===== src/rtl/pwd_serializer_if.sv =====
// Handshake bundle between the code-entry logic, the serializer and the serial password checker.
// The master modport is the serializer's view; slave is the environment (entry logic plus checker).
interface pwd_serializer_if #(
  parameter int WIDTH = 4
);
  logic [WIDTH-1:0] code_data;
  logic             code_valid;
  logic             code_ready;
  logic             serial_data;
  logic             serial_valid;
  logic             serial_ready;
  logic             unlock_in;
  logic             pwd_incorrect_in;

  modport master (
    input  code_data, code_valid, serial_ready, unlock_in, pwd_incorrect_in,
    output code_ready, serial_data, serial_valid
  );

  modport slave (
    output code_data, code_valid, serial_ready, unlock_in, pwd_incorrect_in,
    input  code_ready, serial_data, serial_valid
  );
endinterface


===== src/rtl/pwd_serializer.sv =====
// Shifts a parallel code word MSB-first into the serial password checker and reports its verdict.
// Define PWD_SER_LOCKOUT_EN to enable failed-attempt counting and the timed lockout.
module pwd_serializer #(
  parameter int WIDTH          = 4,
  parameter int MAX_ATTEMPTS   = 3,
  parameter int LOCKOUT_CYCLES = 16
) (
  input  logic                              clk,
  input  logic                              reset,
  pwd_serializer_if.master                  bus,
  output logic                              done,
  output logic                              granted,
  output logic                              denied,
  output logic                              locked,
  output logic [$clog2(MAX_ATTEMPTS+1)-1:0] attempts_left
);
  localparam int AW = $clog2(MAX_ATTEMPTS + 1);
  localparam int CW = (WIDTH > 1) ? $clog2(WIDTH) : 1;

  typedef enum logic [1:0] {
    ST_IDLE,
    ST_SHIFT,
    ST_RESULT,
    ST_LOCKOUT
  } state_t;

  state_t           state_reg, state_next;
  logic [WIDTH-1:0] shift_reg, shift_next;
  logic [CW-1:0]    cnt_reg, cnt_next;
  logic             result_reg, result_next;
  logic             verdict;
  logic             lockout_entry;
  logic             lockout_exit;

  // Checker answers in the same beat; a dropped ready also counts as a verdict.
  assign verdict = bus.unlock_in | bus.pwd_incorrect_in | ~bus.serial_ready;

  always_ff @(posedge clk or posedge reset) begin
    if (reset) begin
      state_reg  <= ST_IDLE;
      shift_reg  <= '0;
      cnt_reg    <= '0;
      result_reg <= 1'b0;
    end else begin
      state_reg  <= state_next;
      shift_reg  <= shift_next;
      cnt_reg    <= cnt_next;
      result_reg <= result_next;
    end
  end

  always_comb begin
    state_next  = state_reg;
    shift_next  = shift_reg;
    cnt_next    = cnt_reg;
    result_next = result_reg;
    case (state_reg)
      ST_IDLE: begin
        if (bus.code_valid) begin
          shift_next = bus.code_data;
          cnt_next   = '0;
          state_next = ST_SHIFT;
        end
      end
      ST_SHIFT: begin
        if (verdict) begin
          // Both unlock and incorrect together is illegal and treated as a denial.
          result_next = bus.unlock_in & ~bus.pwd_incorrect_in;
          state_next  = ST_RESULT;
        end else if (cnt_reg == CW'(WIDTH - 1)) begin
          result_next = 1'b0;
          state_next  = ST_RESULT;
        end else begin
          shift_next = shift_reg << 1;
          cnt_next   = cnt_reg + 1'b1;
        end
      end
      ST_RESULT: begin
        state_next = lockout_entry ? ST_LOCKOUT : ST_IDLE;
      end
      ST_LOCKOUT: begin
        if (lockout_exit) begin
          state_next = ST_IDLE;
        end
      end
      default: state_next = ST_IDLE;
    endcase
  end

  // All outputs decode registered state only, so nothing loops back through the checker.
  assign bus.code_ready   = (state_reg == ST_IDLE);
  assign bus.serial_valid = (state_reg == ST_SHIFT);
  assign bus.serial_data  = (state_reg == ST_SHIFT) & shift_reg[WIDTH-1];
  assign done             = (state_reg == ST_RESULT);
  assign granted          = done & result_reg;
  assign denied           = done & ~result_reg;

`ifdef PWD_SER_LOCKOUT_EN
  localparam int TW = $clog2(LOCKOUT_CYCLES + 1);

  logic [AW-1:0] attempts_reg, attempts_next;
  logic [TW-1:0] timer_reg, timer_next;

  always_ff @(posedge clk or posedge reset) begin
    if (reset) begin
      attempts_reg <= AW'(MAX_ATTEMPTS);
      timer_reg    <= '0;
    end else begin
      attempts_reg <= attempts_next;
      timer_reg    <= timer_next;
    end
  end

  // A denial with one attempt left (or none) drops the counter to zero.
  assign lockout_entry = ~result_reg & (attempts_reg <= AW'(1));
  assign lockout_exit  = (timer_reg == TW'(1));

  always_comb begin
    attempts_next = attempts_reg;
    timer_next    = timer_reg;
    if (state_reg == ST_RESULT) begin
      if (result_reg) begin
        attempts_next = AW'(MAX_ATTEMPTS);
      end else if (attempts_reg != '0) begin
        attempts_next = attempts_reg - 1'b1;
      end
      if (lockout_entry) begin
        timer_next = TW'(LOCKOUT_CYCLES);
      end
    end else if (state_reg == ST_LOCKOUT) begin
      timer_next = timer_reg - 1'b1;
      if (lockout_exit) begin
        attempts_next = AW'(MAX_ATTEMPTS);
      end
    end
  end

  assign locked        = (state_reg == ST_LOCKOUT);
  assign attempts_left = attempts_reg;
`else
  assign lockout_entry = 1'b0;
  assign lockout_exit  = 1'b1;
  assign locked        = 1'b0;
  assign attempts_left = AW'(MAX_ATTEMPTS);
`endif
endmodule


===== src/flat_wrapper.sv =====
// flat-port wrapper written by rule: the top's interface ports become plain ports
module pwd_serializer_flat 
#(
  parameter int WIDTH          = 4,
  parameter int MAX_ATTEMPTS   = 3,
  parameter int LOCKOUT_CYCLES = 16
)
  (clk, reset, done, granted, denied, locked, attempts_left, bus_code_data, bus_code_valid, bus_serial_ready, bus_unlock_in, bus_pwd_incorrect_in, bus_code_ready, bus_serial_data, bus_serial_valid);
  pwd_serializer_if #(.WIDTH(WIDTH)) bus_i ();
  input  logic clk;
  input  logic reset;
  output logic done;
  output logic granted;
  output logic denied;
  output logic locked;
  output logic [$clog2(MAX_ATTEMPTS+1)-1:0] attempts_left;
  input wire logic [$bits(bus_i.code_data)-1:0] bus_code_data;
  input wire logic [$bits(bus_i.code_valid)-1:0] bus_code_valid;
  input wire logic [$bits(bus_i.serial_ready)-1:0] bus_serial_ready;
  input wire logic [$bits(bus_i.unlock_in)-1:0] bus_unlock_in;
  input wire logic [$bits(bus_i.pwd_incorrect_in)-1:0] bus_pwd_incorrect_in;
  output wire logic [$bits(bus_i.code_ready)-1:0] bus_code_ready;
  output wire logic [$bits(bus_i.serial_data)-1:0] bus_serial_data;
  output wire logic [$bits(bus_i.serial_valid)-1:0] bus_serial_valid;
  assign bus_i.code_data = bus_code_data;
  assign bus_i.code_valid = bus_code_valid;
  assign bus_i.serial_ready = bus_serial_ready;
  assign bus_i.unlock_in = bus_unlock_in;
  assign bus_i.pwd_incorrect_in = bus_pwd_incorrect_in;
  assign bus_code_ready = bus_i.code_ready;
  assign bus_serial_data = bus_i.serial_data;
  assign bus_serial_valid = bus_i.serial_valid;
  pwd_serializer #(.WIDTH(WIDTH), .MAX_ATTEMPTS(MAX_ATTEMPTS), .LOCKOUT_CYCLES(LOCKOUT_CYCLES)) u_core (.clk(clk), .reset(reset), .bus(bus_i), .done(done), .granted(granted), .denied(denied), .locked(locked), .attempts_left(attempts_left));
endmodule

===== config.mk =====
export PLATFORM = asap7
export DESIGN_NAME = pwd_serializer_flat
export DESIGN_NICKNAME = d
export VERILOG_FILES = /design/src/rtl/pwd_serializer_if.sv /design/src/rtl/pwd_serializer.sv /design/src/flat_wrapper.sv
export SDC_FILE = /design/constraint.sdc
export NUM_CORES = 1
export LEC_CHECK = 0
export ABC_AREA = 1
export BUFFER_PORTS_ARGS = -buffer_cell BUFx2_ASAP7_75t_R
export CAP_MARGIN = 20
export CORE_AREA = 1 1 5.4 5.6
export CORNER = BC
export DETAILED_ROUTE_END_ITERATION = 10
export DIE_AREA = 0 0 6.4 6.6
export HOLD_SLACK_MARGIN = 6.0
export MAX_ROUTING_LAYER = M5
export PLACE_DENSITY = 0.74
export SYNTH_ARGS = -nofsm -noshare
export SYNTH_HDL_FRONTEND = slang
export SYNTH_SLANG_ARGS = --single-unit

===== constraint.sdc =====
# times in ps, capacitances in fF
create_clock -name clk -period 190 [get_ports clk]
set_input_delay 9.5 -clock clk [delete_from_list [all_inputs] [get_ports clk]]
set_output_delay 9.5 -clock clk [all_outputs]
set_load 0.5 [all_outputs]

Word-level counts from Yosys, hierarchy flattened
Cells that the tools add are included.
{"block": "classes", "n_addsub": 1, "eq_ne": 8, "muxes": 14, "n_bitwise": 9, "n_reduce_logical": 7}
{"op": "$mux W2", "n": 6}
{"op": "$mux W4", "n": 3}
{"op": "$pmux W4 S2", "n": 1}
{"op": "$eq A2 B2 Y1 const B", "n": 3}
{"op": "$ne A2 B2 Y1 const B", "n": 3}
{"op": "$pmux W2 S3", "n": 1}
{"op": "$and A1 B1 Y1", "n": 4}
{"op": "$pmux W2 S2", "n": 1}
{"op": "$reduce_and A2 Y1", "n": 2}
{"op": "$reduce_and A4 Y1", "n": 1}
{"op": "$reduce_bool A2 Y1", "n": 2}
{"op": "$ne A3 B1 Y1 const B", "n": 1}
{"op": "$not A1 Y1", "n": 3}
{"op": "$add A2 B1 Y2 const B", "n": 1}
{"op": "$eq A2 B1 Y1 const B", "n": 1}
{"op": "$logic_not A2 Y1", "n": 1}
{"op": "$mux W1", "n": 2}
{"op": "$or A1 B1 Y1", "n": 2}
{"op": "$reduce_or A2 Y1", "n": 1}
{"block": "totals", "register_bits": 9, "input_bits": 10, "out_inout_bits": 9, "word_cells": 43}

Longest topological paths before layout
Gate-level depths: netlist of the first run.
{"block": "depth", "depth_word": 4, "mapped_depth": 7, "ltp_nobuf": 6}

Worst setup path before layout of the first run
Ideal clock, no wire load.
{"block": "synth_path", "kind": "reg-to-reg", "startpoint": "reg u_core.state_reg[0]", "endpoint": "reg u_core.shift_reg[1]", "setup_ps": 15.0, "arrival_ps": 141.3, "t_required_ps": 175.0, "setup_slack_ps": 33.7, "stages_incl_launch_ff": 8, "path_buffers": 1, "synth_period_minus_slack_ps": 156.3, "cell_sequence": "DFFASRHQNx1 INVx1 NAND2x1 BUFx3 NAND2x1 OAI21x1 NAND2x1 NAND2x1"}
{"block": "synth_between", "elab_chain_len": 3, "word_cells_on_any_way": 8, "classes_between": "eq/ne: 4; mux: 1; reduce/logical: 3"}
{"item": "start, declared", "line": "pwd_serializer.sv:27", "source": "state_t state_reg, state_next;"}
{"item": "start signal, assigned", "line": "pwd_serializer.sv:45", "source": "state_reg <= state_next;"}
{"item": "$eq A2 B1 Y1 / $logic_not A2 Y1 (equally long branches)", "line": "pwd_serializer.sv:57", "source": "case (state_reg)"}
{"item": "$ne A2 B2 Y1 (no source line) / $reduce_bool A2 Y1 (equally long branches)"}
{"item": "$reduce_and A4 Y1 (no source line)"}
{"item": "end signal, assigned", "line": "pwd_serializer.sv:46", "source": "shift_reg <= shift_next;"}
{"item": "end, declared", "line": "pwd_serializer.sv:28", "source": "logic [WIDTH-1:0] shift_reg, shift_next;"}
Several ways; a longest one is shown, not always the timed one.
A chain may end at the register's enable or synchronous reset.

Worst setup path after layout of the first run
{"block": "layout_path", "startpoint": "reg u_core.state_reg[1]", "endpoint": "out bus_serial_data"}
{"block": "layout_between", "elab_chain_len": 2}
{"item": "$eq A2 B1 Y1", "line": "pwd_serializer.sv:93", "source": "assign bus.serial_data = (state_reg == ST_SHIFT) & shift_reg[WIDTH-1];"}
{"item": "$and A1 B1 Y1", "line": "pwd_serializer.sv:93"}
{"item": "end, declared", "line": "flat_wrapper.sv:23", "source": "output wire logic [$bits(bus_i.serial_data)-1:0] bus_serial_data;"}
No other way between the ends.

==> results of run 1 <==
-- cells in the mapped netlist --
cell type    instances
AND2x2               3
AND3x1               3
AOI21x1              1
BUFx2                3
BUFx3                1
DFFASRHQNx1          9
INVx1               11
INVx2                1
INVx4                1
NAND2x1             23
NAND2x2              2
NOR2x1               7
NOR2x2               1
NOR3x1               1
OA21x2               1
OAI21x1              5
OR3x1                1
TIEHIx1              1
TIELOx1              1
-- final timing paths --
| kind | to | slack [ps] | cells after the start |
|---|---|---|---|
| worst min register to register | u_core.result_reg | 41 | 1 |
| worst max-delay path | bus_serial_data | 19 | 4 |
| worst min-delay path | u_core.state_reg[1] | 7 | 3 |
| min in group asynchronous | u_core.shift_reg[1] | 16 | 4 |
| worst max register to register | u_core.shift_reg[1] | 30 | 5 |
| max in group asynchronous | u_core.shift_reg[0] | 163 | 4 |
-- critical path: stages (launching register included) --
cell and delay, ps:
DFFASRHQNx1 60, NAND2x1 22, BUFx3 26, NOR2x1 10, BUFx2 14
-- power breakdown --
group          switching [mW]  leakage (nW)  internal, mW  total [mW]
clock                  0.0245         0.174        0.0278      0.0523
combinational          0.0795          4.72        0.0600       0.140
sequential             0.0229         0.991        0.0951       0.118
total                   0.127          5.88         0.183       0.310
-- metal layers --
metal / wire [um] / share of wire [%] / vias up / track usage (%)
M7: 0 / 0 / - / -
M6: 0 / 0 / 0 / -
M5: 10 / 6.6 / 0 / 2.82
M4: 10 / 6.6 / 14 / 2.45
M3: 72 / 47 / 33 / 9.57
M2: 58 / 38 / 346 / 10.2
M1: - / - / 274 / -
-- layout make-up --
cell class | count | area [um^2] | share of cell area [%]
Multi-Input combinational cell | 48 | 4.64 | 38.2
Timing Repair Buffer | 23 | 1.71 | 14.1
Tap cell | 32 | 0.933 | 7.69
Sequential cell | 9 | 3.41 | 28.1
Clock buffer | 4 | 0.292 | 2.40
Tie cell | 12 | 0.525 | 4.33
Inverter | 13 | 0.627 | 5.17
-- what timing repair did --
action | in CTS | in global routing
hold buffers | 4 | 2
hold endpoints to repair | 11 | 2
resized for setup | 0 | 0
-- stage by stage --
stage / cells / hold slack (ps) / util (%) / instance area [um^2] / power [mW]
floorplan: 86 / 6.64 / - / 9.51 / 0.230
CTS: 139 / 6.07 / 63.4 / 12.0 / 0.310
global route: 141 / 6.70 / 64.2 / 12.1 / 0.323
finish: 141 / 7.19 / 64.2 / 12.1 / 0.310
global placement: 131 / 21.4 / 60.3 / 11.4 / 0.254
detailed placement: 131 / 20.7 / 60.3 / 11.4 / 0.257
-- kinds of logic after synthesis --
family | count (synthesis) | share of synthesized area, %
buf+inv | 17 | 10.3
compound gates | 7 | 8.84
simple gates | 41 | 42.3
flops | 9 | 37.6
other cells | 2 | 0.965
==> flow_summary.ini, run 1 <==
[route]
wl_per_cell_um = 1.08
vias_per_cell = 4.73
drtIter0Drc = 0
drc = 0
ant_nets = 0
dr.pass1.iters = 1
wl_um = 152
vias = 667

[synth]
synth.avg_cell_area_um2 = 0.119
synth_area_um2 = 9.07
yosysWarnings = 1
ys_ff_latch = 9
ys_seq_area_share_pct = 37.6
ys_top_cells_by_area = DFFASRHQNx1 (38%), NAND2x1 (22%), NOR2x1 (6.8%), OAI21x1 (6.4%), INVx1 (5.3%)
synth_top_area_share_pct = 37.6
synth.distinct_cells = 19
synth_cells = 76
yosysTopAreaCell = DFFASRHQNx1

[cts]
postCtsSetupBuffers = 0
path_clk_slew_ps = 13
cts_made_buffers = 3
clk_latency_ps = 28
cts_buffer_depth = 2
cts.sinks = 9
cts_tree = done
h-tree-depth = 1
root_buffer = BUFx2

[sta]
fin_ws_ps = 19.2
finalSetupViolCount = 0
tightest_slew_ps = 56.6
hold_violations = 0
max_freq_ghz = 5.86
layout_min_cycle_time_ps = 171
final_max_slew_viol_count = 0
relSlewSlack_pct = 82.3
rsz0062_at_grt = no
totalNegativeSetupSlack_ps = 0
period_share_pct = 89.9
fin_skew_ps = 1.30

[grt]
grt_max_degree = 11
track_usage_pct = 6.60
overflow = 0
grt_pass1_wl_um = 267
first_global_vias = 654

[power]
p_leak_nw = 5.88
power_density_nw_per_um2 = 25500
peakVddDrop_mv = 5.92

[cells_and_area]
nets = 120
n_fill_cell = 109
final_common_cell = BUFx2
area.growth.synth_to_final_pct = 33.8
largest_reg_flops = 4
diodes = 0
drive_gt1_share_pct = 33.0
final_cell_mix = BUFx2 (25), NAND2x1 (23), INVx1 (11), TIEHIx1 (11), DFFASRHQNx1 (9)

[critical_path]
worstSetupStartpoint = u_core.state_reg[1]
crit_path_start_kind = flop
r2r-start = u_core.state_reg[1]
critPathKind = reg2out
critPathRequiredTime_ps = 181
end_kind = output pin
crit_fanout = 10
arrival_ps = 161

[floorplanning]
die_x_um = 6.40
initial_core_util_pct = 48.0
rows = 16
die_height_um = 6.60
num_io_pins = 19
dieArea_um2 = 42.2
core_um2 = 18.9

[run]
cap_violations = 0

[placed_design]
gp_congestion = 0.522
portBuffers = 15
pre_cts_slack_ps = 32.7
dp_hpwl_um = 122

[hold_path]
hold_path.class = in2reg
min_from = bus_serial_ready

[outcome]
status = finished clean
Power figures use the tool's default switching activity.
==> inputs of run 2 (changes only) <==
- ABC_AREA: 1 -> default
- ABC_CLOCK_PERIOD_IN_PS: default -> 190
- CORE_AREA: 1 1 5.4 5.6 -> 1 1 5.1 5.3
- DIE_AREA: 0 0 6.4 6.6 -> 0 0 6.1 6.3
- PLACE_DENSITY: 0.74 -> 0.72
==> flow_summary.ini, run 2 <==
[outcome]
status = finished clean

[cells_and_area]
largest_reg_flops = 4
final_common_cell = BUFx2
drive_gt1_share_pct = 40.4
diodes = 0
nets = 100
final_cell_mix = BUFx2 (27), INVx1 (13), TIEHIx1 (11)
utilization_pct = 62.8
area.growth.synth_to_final_pct = 42.3
final_area_um2 = 10.3
instances_no_fill = 119

[critical_path]
critPathRequiredTime_ps = 215
end_kind = flop
crit_fanout = 6
r2r-start = u_core.state_reg[0]
worstSetupStartpoint = u_core.state_reg[0]
arrival_ps = 191
critPathKind = reg2reg
crit_path_start_kind = flop

[floorplanning]
rows = 15
core_um2 = 16.4
die_x_um = 6.10
num_io_pins = 19
die_height_um = 6.30
dieArea_um2 = 38.4
initial_core_util_pct = 44.1

[power]
intPower_uw = 165
swShare_pct = 33.5
p_leak_nw = 4.54
power_density_nw_per_um2 = 24100
power_frac_seq_pct = 43.9
combPwrFrac_pct = 35.0
peakVddDrop_mv = 5.44
power.switching_uw = 82.9
p_clk_share_pct = 21.2
finalPower_uw = 248

[cts]
root_buffer = BUFx2
cts_made_buffers = 3
postCtsSetupBuffers = 0
h-tree-depth = 1
cts_tree = done
path_clk_slew_ps = 13
clk_latency_ps = 28
cts.sinks = 9
cts_buffer_depth = 2

[synth]
synth_comb_area_leader = simple AND/OR/NAND/NOR gates
synth_common_cells = INVx1 (13), DFFASRHQNx1 (9), AND2x2 (5), AND3x1 (5), AO21x1 (4)
synth.avg_cell_area_um2 = 0.131
yosysWarnings = 1
synthXorXnorAreaFrac_pct = 0
synth.most_common_cell = INVx1
synth_area_um2 = 7.23
synth_cells = 55
synth_compound_area_share_pct = 13.7
synth.distinct_cells = 18
synthSimpleGateAreaFrac_pct = 27.0
ys_top_cells_by_area = DFFASRHQNx1 (47%), INVx1 (7.9%), AND2x2 (6.0%), AND3x1 (6.0%), AO21x1 (4.8%)
ys_ff_latch = 9
ys_seq_area_share_pct = 47.2
synthAdderAreaFrac_pct = 0
synthArstFlopShare_pct = 100
yosysTopAreaCell = DFFASRHQNx1
ys.flop_type = DFFASRHQNx1
synth_top_area_share_pct = 47.2

[sta]
final_max_slew_viol_count = 0
layout_min_cycle_time_ps = 166
totalNegativeSetupSlack_ps = 0
relSlewSlack_pct = 82.3
period_share_pct = 87.5
hold_ws_ps = 7.83
hold_violations = 0
rsz0062_at_grt = no
fin_ws_ps = 23.7
finalSetupViolCount = 0
tightest_slew_ps = 56.5
fin_skew_ps = 1.51
max_freq_ghz = 6.01

[grt]
overflow = 0
grt_max_degree = 10
grt_pass1_wl_um = 206
first_global_vias = 536
track_usage_pct = 5.78

[route]
wl_per_cell_um = 1.12
vias = 571
ant_nets = 0
dr.pass1.iters = 2
vias_per_cell = 4.80
drc = 0
drtIter0Drc = 1
wl_um = 133

[placed_design]
dpl.cell_count = 107
placed_area_um2 = 9.42
pre_cts_slack_ps = 34.9
portBuffers = 15
dp_hpwl_um = 105
gp_congestion = 0.520

[hold_path]
min_from = bus_serial_ready
hold_path.class = in2reg

[run]
cap_violations = 0
==> run 2: cell count changes after synthesis, sizes merged, moves of 2 or more <==
| cell | previous run | this run |
|---|---|---|
| OAI21 | 5 | 1 |
| NAND2 | 25 | 1 |
| AO32 | 0 | 2 |
| AO221 | 0 | 2 |
| AO21 | 0 | 4 |
| AND3 | 3 | 5 |
| NOR2 | 8 | 4 |
| AND2 | 3 | 5 |
==> run 2: timing repair <==
item / 4_1_cts / 5_1_grt
resized for setup: 0 / 0
hold buffers: 8 / 0
endpoints found under the hold margin: 13 / 0
==> run 2: worst paths after layout <==
kind	end	slack [ps]	cells past startpoint
worst max-delay path	u_core.shift_reg[0]	24	5
worst min-delay path	u_core.state_reg[1]	8	3
worst max register to register	u_core.shift_reg[0]	24	5
worst min register to register	u_core.result_reg	41	1
max in group asynchronous	u_core.cnt_reg[0]	163	4
min in group asynchronous	u_core.shift_reg[3]	16	4
==> run 2: cell families (layout without fill, tap and decap cells) <==
logic type             count (synthesis)  count (layout)
buffers and inverters                 16              40
DFF                                    9               9
other                                  2              12
and+or+nand+nor                       19              19
AOI/OAI and AO/OA                      9               9
==> run 2: cell type report <==
type	count	area, um^2
clock buffers	4	0.292
fillers	96	6.11
inverters	13	0.569
multi-input cells	28	2.95
flip-flops and latches	9	3.41
well taps	30	0.875
tie cells	12	0.525
repair buffers	23	1.68
==> run 2: metal layers <==
layer / track usage [%] / routed length (um)
M2: 8.76 / 50
M3: 7.57 / 61
M4: 2.18 / 12
M5: 3.70 / 9
M6: - / 0
M7: - / 0
==> run 2: power by group through the flow <==
stage	clock, mW	sequential (mW)	combinational [mW]
after floorplan	0	0.108	0.0624
after global placement	0	0.110	0.0808
after detailed placement	0	0.111	0.0807
after CTS	0.0531	0.109	0.0869
after global routing	0.0554	0.110	0.0911
final	0.0525	0.109	0.0866
==> run 2: critical path, stage by stage, from the launching register on <==
cell and delay, ps:
DFFASRHQNx1 53, INVx1 20, AND5x2 37, NOR2x2 14, AO32x1 25, BUFx2 13
==> inputs of run 3 (changes only) <==
- CORE_AREA: 1 1 5.1 5.3 -> 1 1 6.3 7.5
- DIE_AREA: 0 0 6.1 6.3 -> 0 0 7.3 8.5
- PLACE_DENSITY: 0.72 -> default
==> flow_summary.ini, run 3 (synthesized netlist as in run 2, its figures left out) <==
[outcome]
status = finished clean

[cells_and_area]
utilization_pct = 33.1
largest_reg_flops = 4
final_cell_mix = BUFx2 (27), INVx1 (13), TIEHIx1 (11)
drive_gt1_share_pct = 40.4
nets = 100
final_area_um2 = 10.8
area.growth.synth_to_final_pct = 48.8
instances_no_fill = 135
diodes = 0
final_common_cell = BUFx2

[power]
p_clk_share_pct = 21.1
combPwrFrac_pct = 35.2
power.switching_uw = 83.8
power_frac_seq_pct = 43.8
swShare_pct = 33.7
peakVddDrop_mv = 8.17
p_leak_nw = 4.54
power_density_nw_per_um2 = 23100
intPower_uw = 165

[sta]
rsz0062_at_grt = no
finalSetupViolCount = 0
final_max_slew_viol_count = 0
tightest_slew_ps = 56.1
relSlewSlack_pct = 82.5
max_freq_ghz = 5.95
hold_violations = 0
fin_skew_ps = 1.33
fin_ws_ps = 22.0
totalNegativeSetupSlack_ps = 0
layout_min_cycle_time_ps = 168
period_share_pct = 88.4

[route]
drc = 0
drtIter0Drc = 16
wl_per_cell_um = 1.07
vias = 569
dr.pass1.iters = 2
ant_nets = 0
vias_per_cell = 4.21
wl_um = 144

[critical_path]
crit_buf_inv = 2
r2r_setup_slack_ps = 22
critPathRequiredTime_ps = 215
crit_family = flip-flops
crit_path_top_delay_cell = DFFASRHQNx1
max_stage_delay_ps = 53
arrival_ps = 193
end_kind = flop
crit_path_start_kind = flop
critPathKind = reg2reg
path_cells = INVx1 > AND5x2 > NOR2x2 > AO32x1 > BUFx2
crit_fanout = 6

[cts]
cts_buffer_depth = 2
postCtsSetupBuffers = 0
postCtsHoldBufs = 8
clk_latency_ps = 28
cts.sinks = 9
path_clk_slew_ps = 13
cts_tree = done
ctsResizeCount = 0
cts_made_buffers = 3
h-tree-depth = 1
root_buffer = BUFx2

[floorplanning]
dieArea_um2 = 62.1
core_um2 = 32.5
num_io_pins = 19
initial_core_util_pct = 22.2
die_height_um = 8.50
die_x_um = 7.30
rows = 23

[placed_design]
gp_congestion = 0.514
portBuffers = 15
pre_cts_slack_ps = 33.6
dp_hpwl_um = 114
dpl.cell_count = 123
placed_area_um2 = 9.89

[grt]
overflow = 0
grt_pass1_wl_um = 236
first_global_vias = 593
grt_max_degree = 10
track_usage_pct = 4.10

[run]
cap_violations = 0

[hold_path]
hold_path.class = in2reg
-- run 3: cell counts in the layout (fill, tap and decap cells not counted) --
Identical to the previous run, type by type.
-- run 3: final cells by class --
class / instances / area (um^2)
fillers: 177 / 21.8
multi-input cells: 28 / 2.95
repair buffers: 23 / 1.68
tie cells: 12 / 0.525
clock buffers: 4 / 0.292
flip-flops and latches: 9 / 3.41
well taps: 46 / 1.34
inverters: 13 / 0.569
-- run 3: final timing paths --
kind                       cells after the start                  end                start
max in group asynchronous                      4  u_core.state_reg[1]                reset
min in group asynchronous                      4  u_core.shift_reg[1]                reset
min reg2reg                                    1    u_core.result_reg    u_core.result_reg
min                                            3  u_core.state_reg[1]     bus_serial_ready
max reg2reg                                    5  u_core.shift_reg[0]  u_core.state_reg[0]
max                                            5  u_core.shift_reg[0]  u_core.state_reg[0]
-- run 3: through the flow --
stage	power [mW]	hold WS [ps]
2_1_floorplan	0.171	6.64
3_3_place_gp	0.191	21.4
3_5_place_dp	0.192	21.8
4_1_cts	0.250	7.17
5_1_grt	0.259	7.66
6_report	0.249	7.52
-- run 3: power groups by stage --
stage	registers, mW	logic (mW)	clock network [mW]
after floorplan	0.108	0.0624	0
after global placement	0.110	0.0814	0
after detailed placement	0.111	0.0818	0
after CTS	0.109	0.0880	0.0533
after global routing	0.111	0.0924	0.0561
final	0.109	0.0875	0.0524
-- run 3: metal layers --
layer  wire, um  vias to the layer above  part of all wire (%)  track usage (%)
M1            -                      230                     -                -
M2           65                      296                    45             7.01
M3           60                       35                    42             5.32
M4           10                        8                   6.9             1.95
M5            8                        0                   5.6             1.34
M6            0                        0                     0                -
M7            0                        -                     0                -
-- run 3: worst reg2reg max path, stage by stage (launching register included) --
cell	delay, ps
DFFASRHQNx1	53
INVx1	21
AND5x2	37
NOR2x2	14
AO32x1	25
BUFx2	13
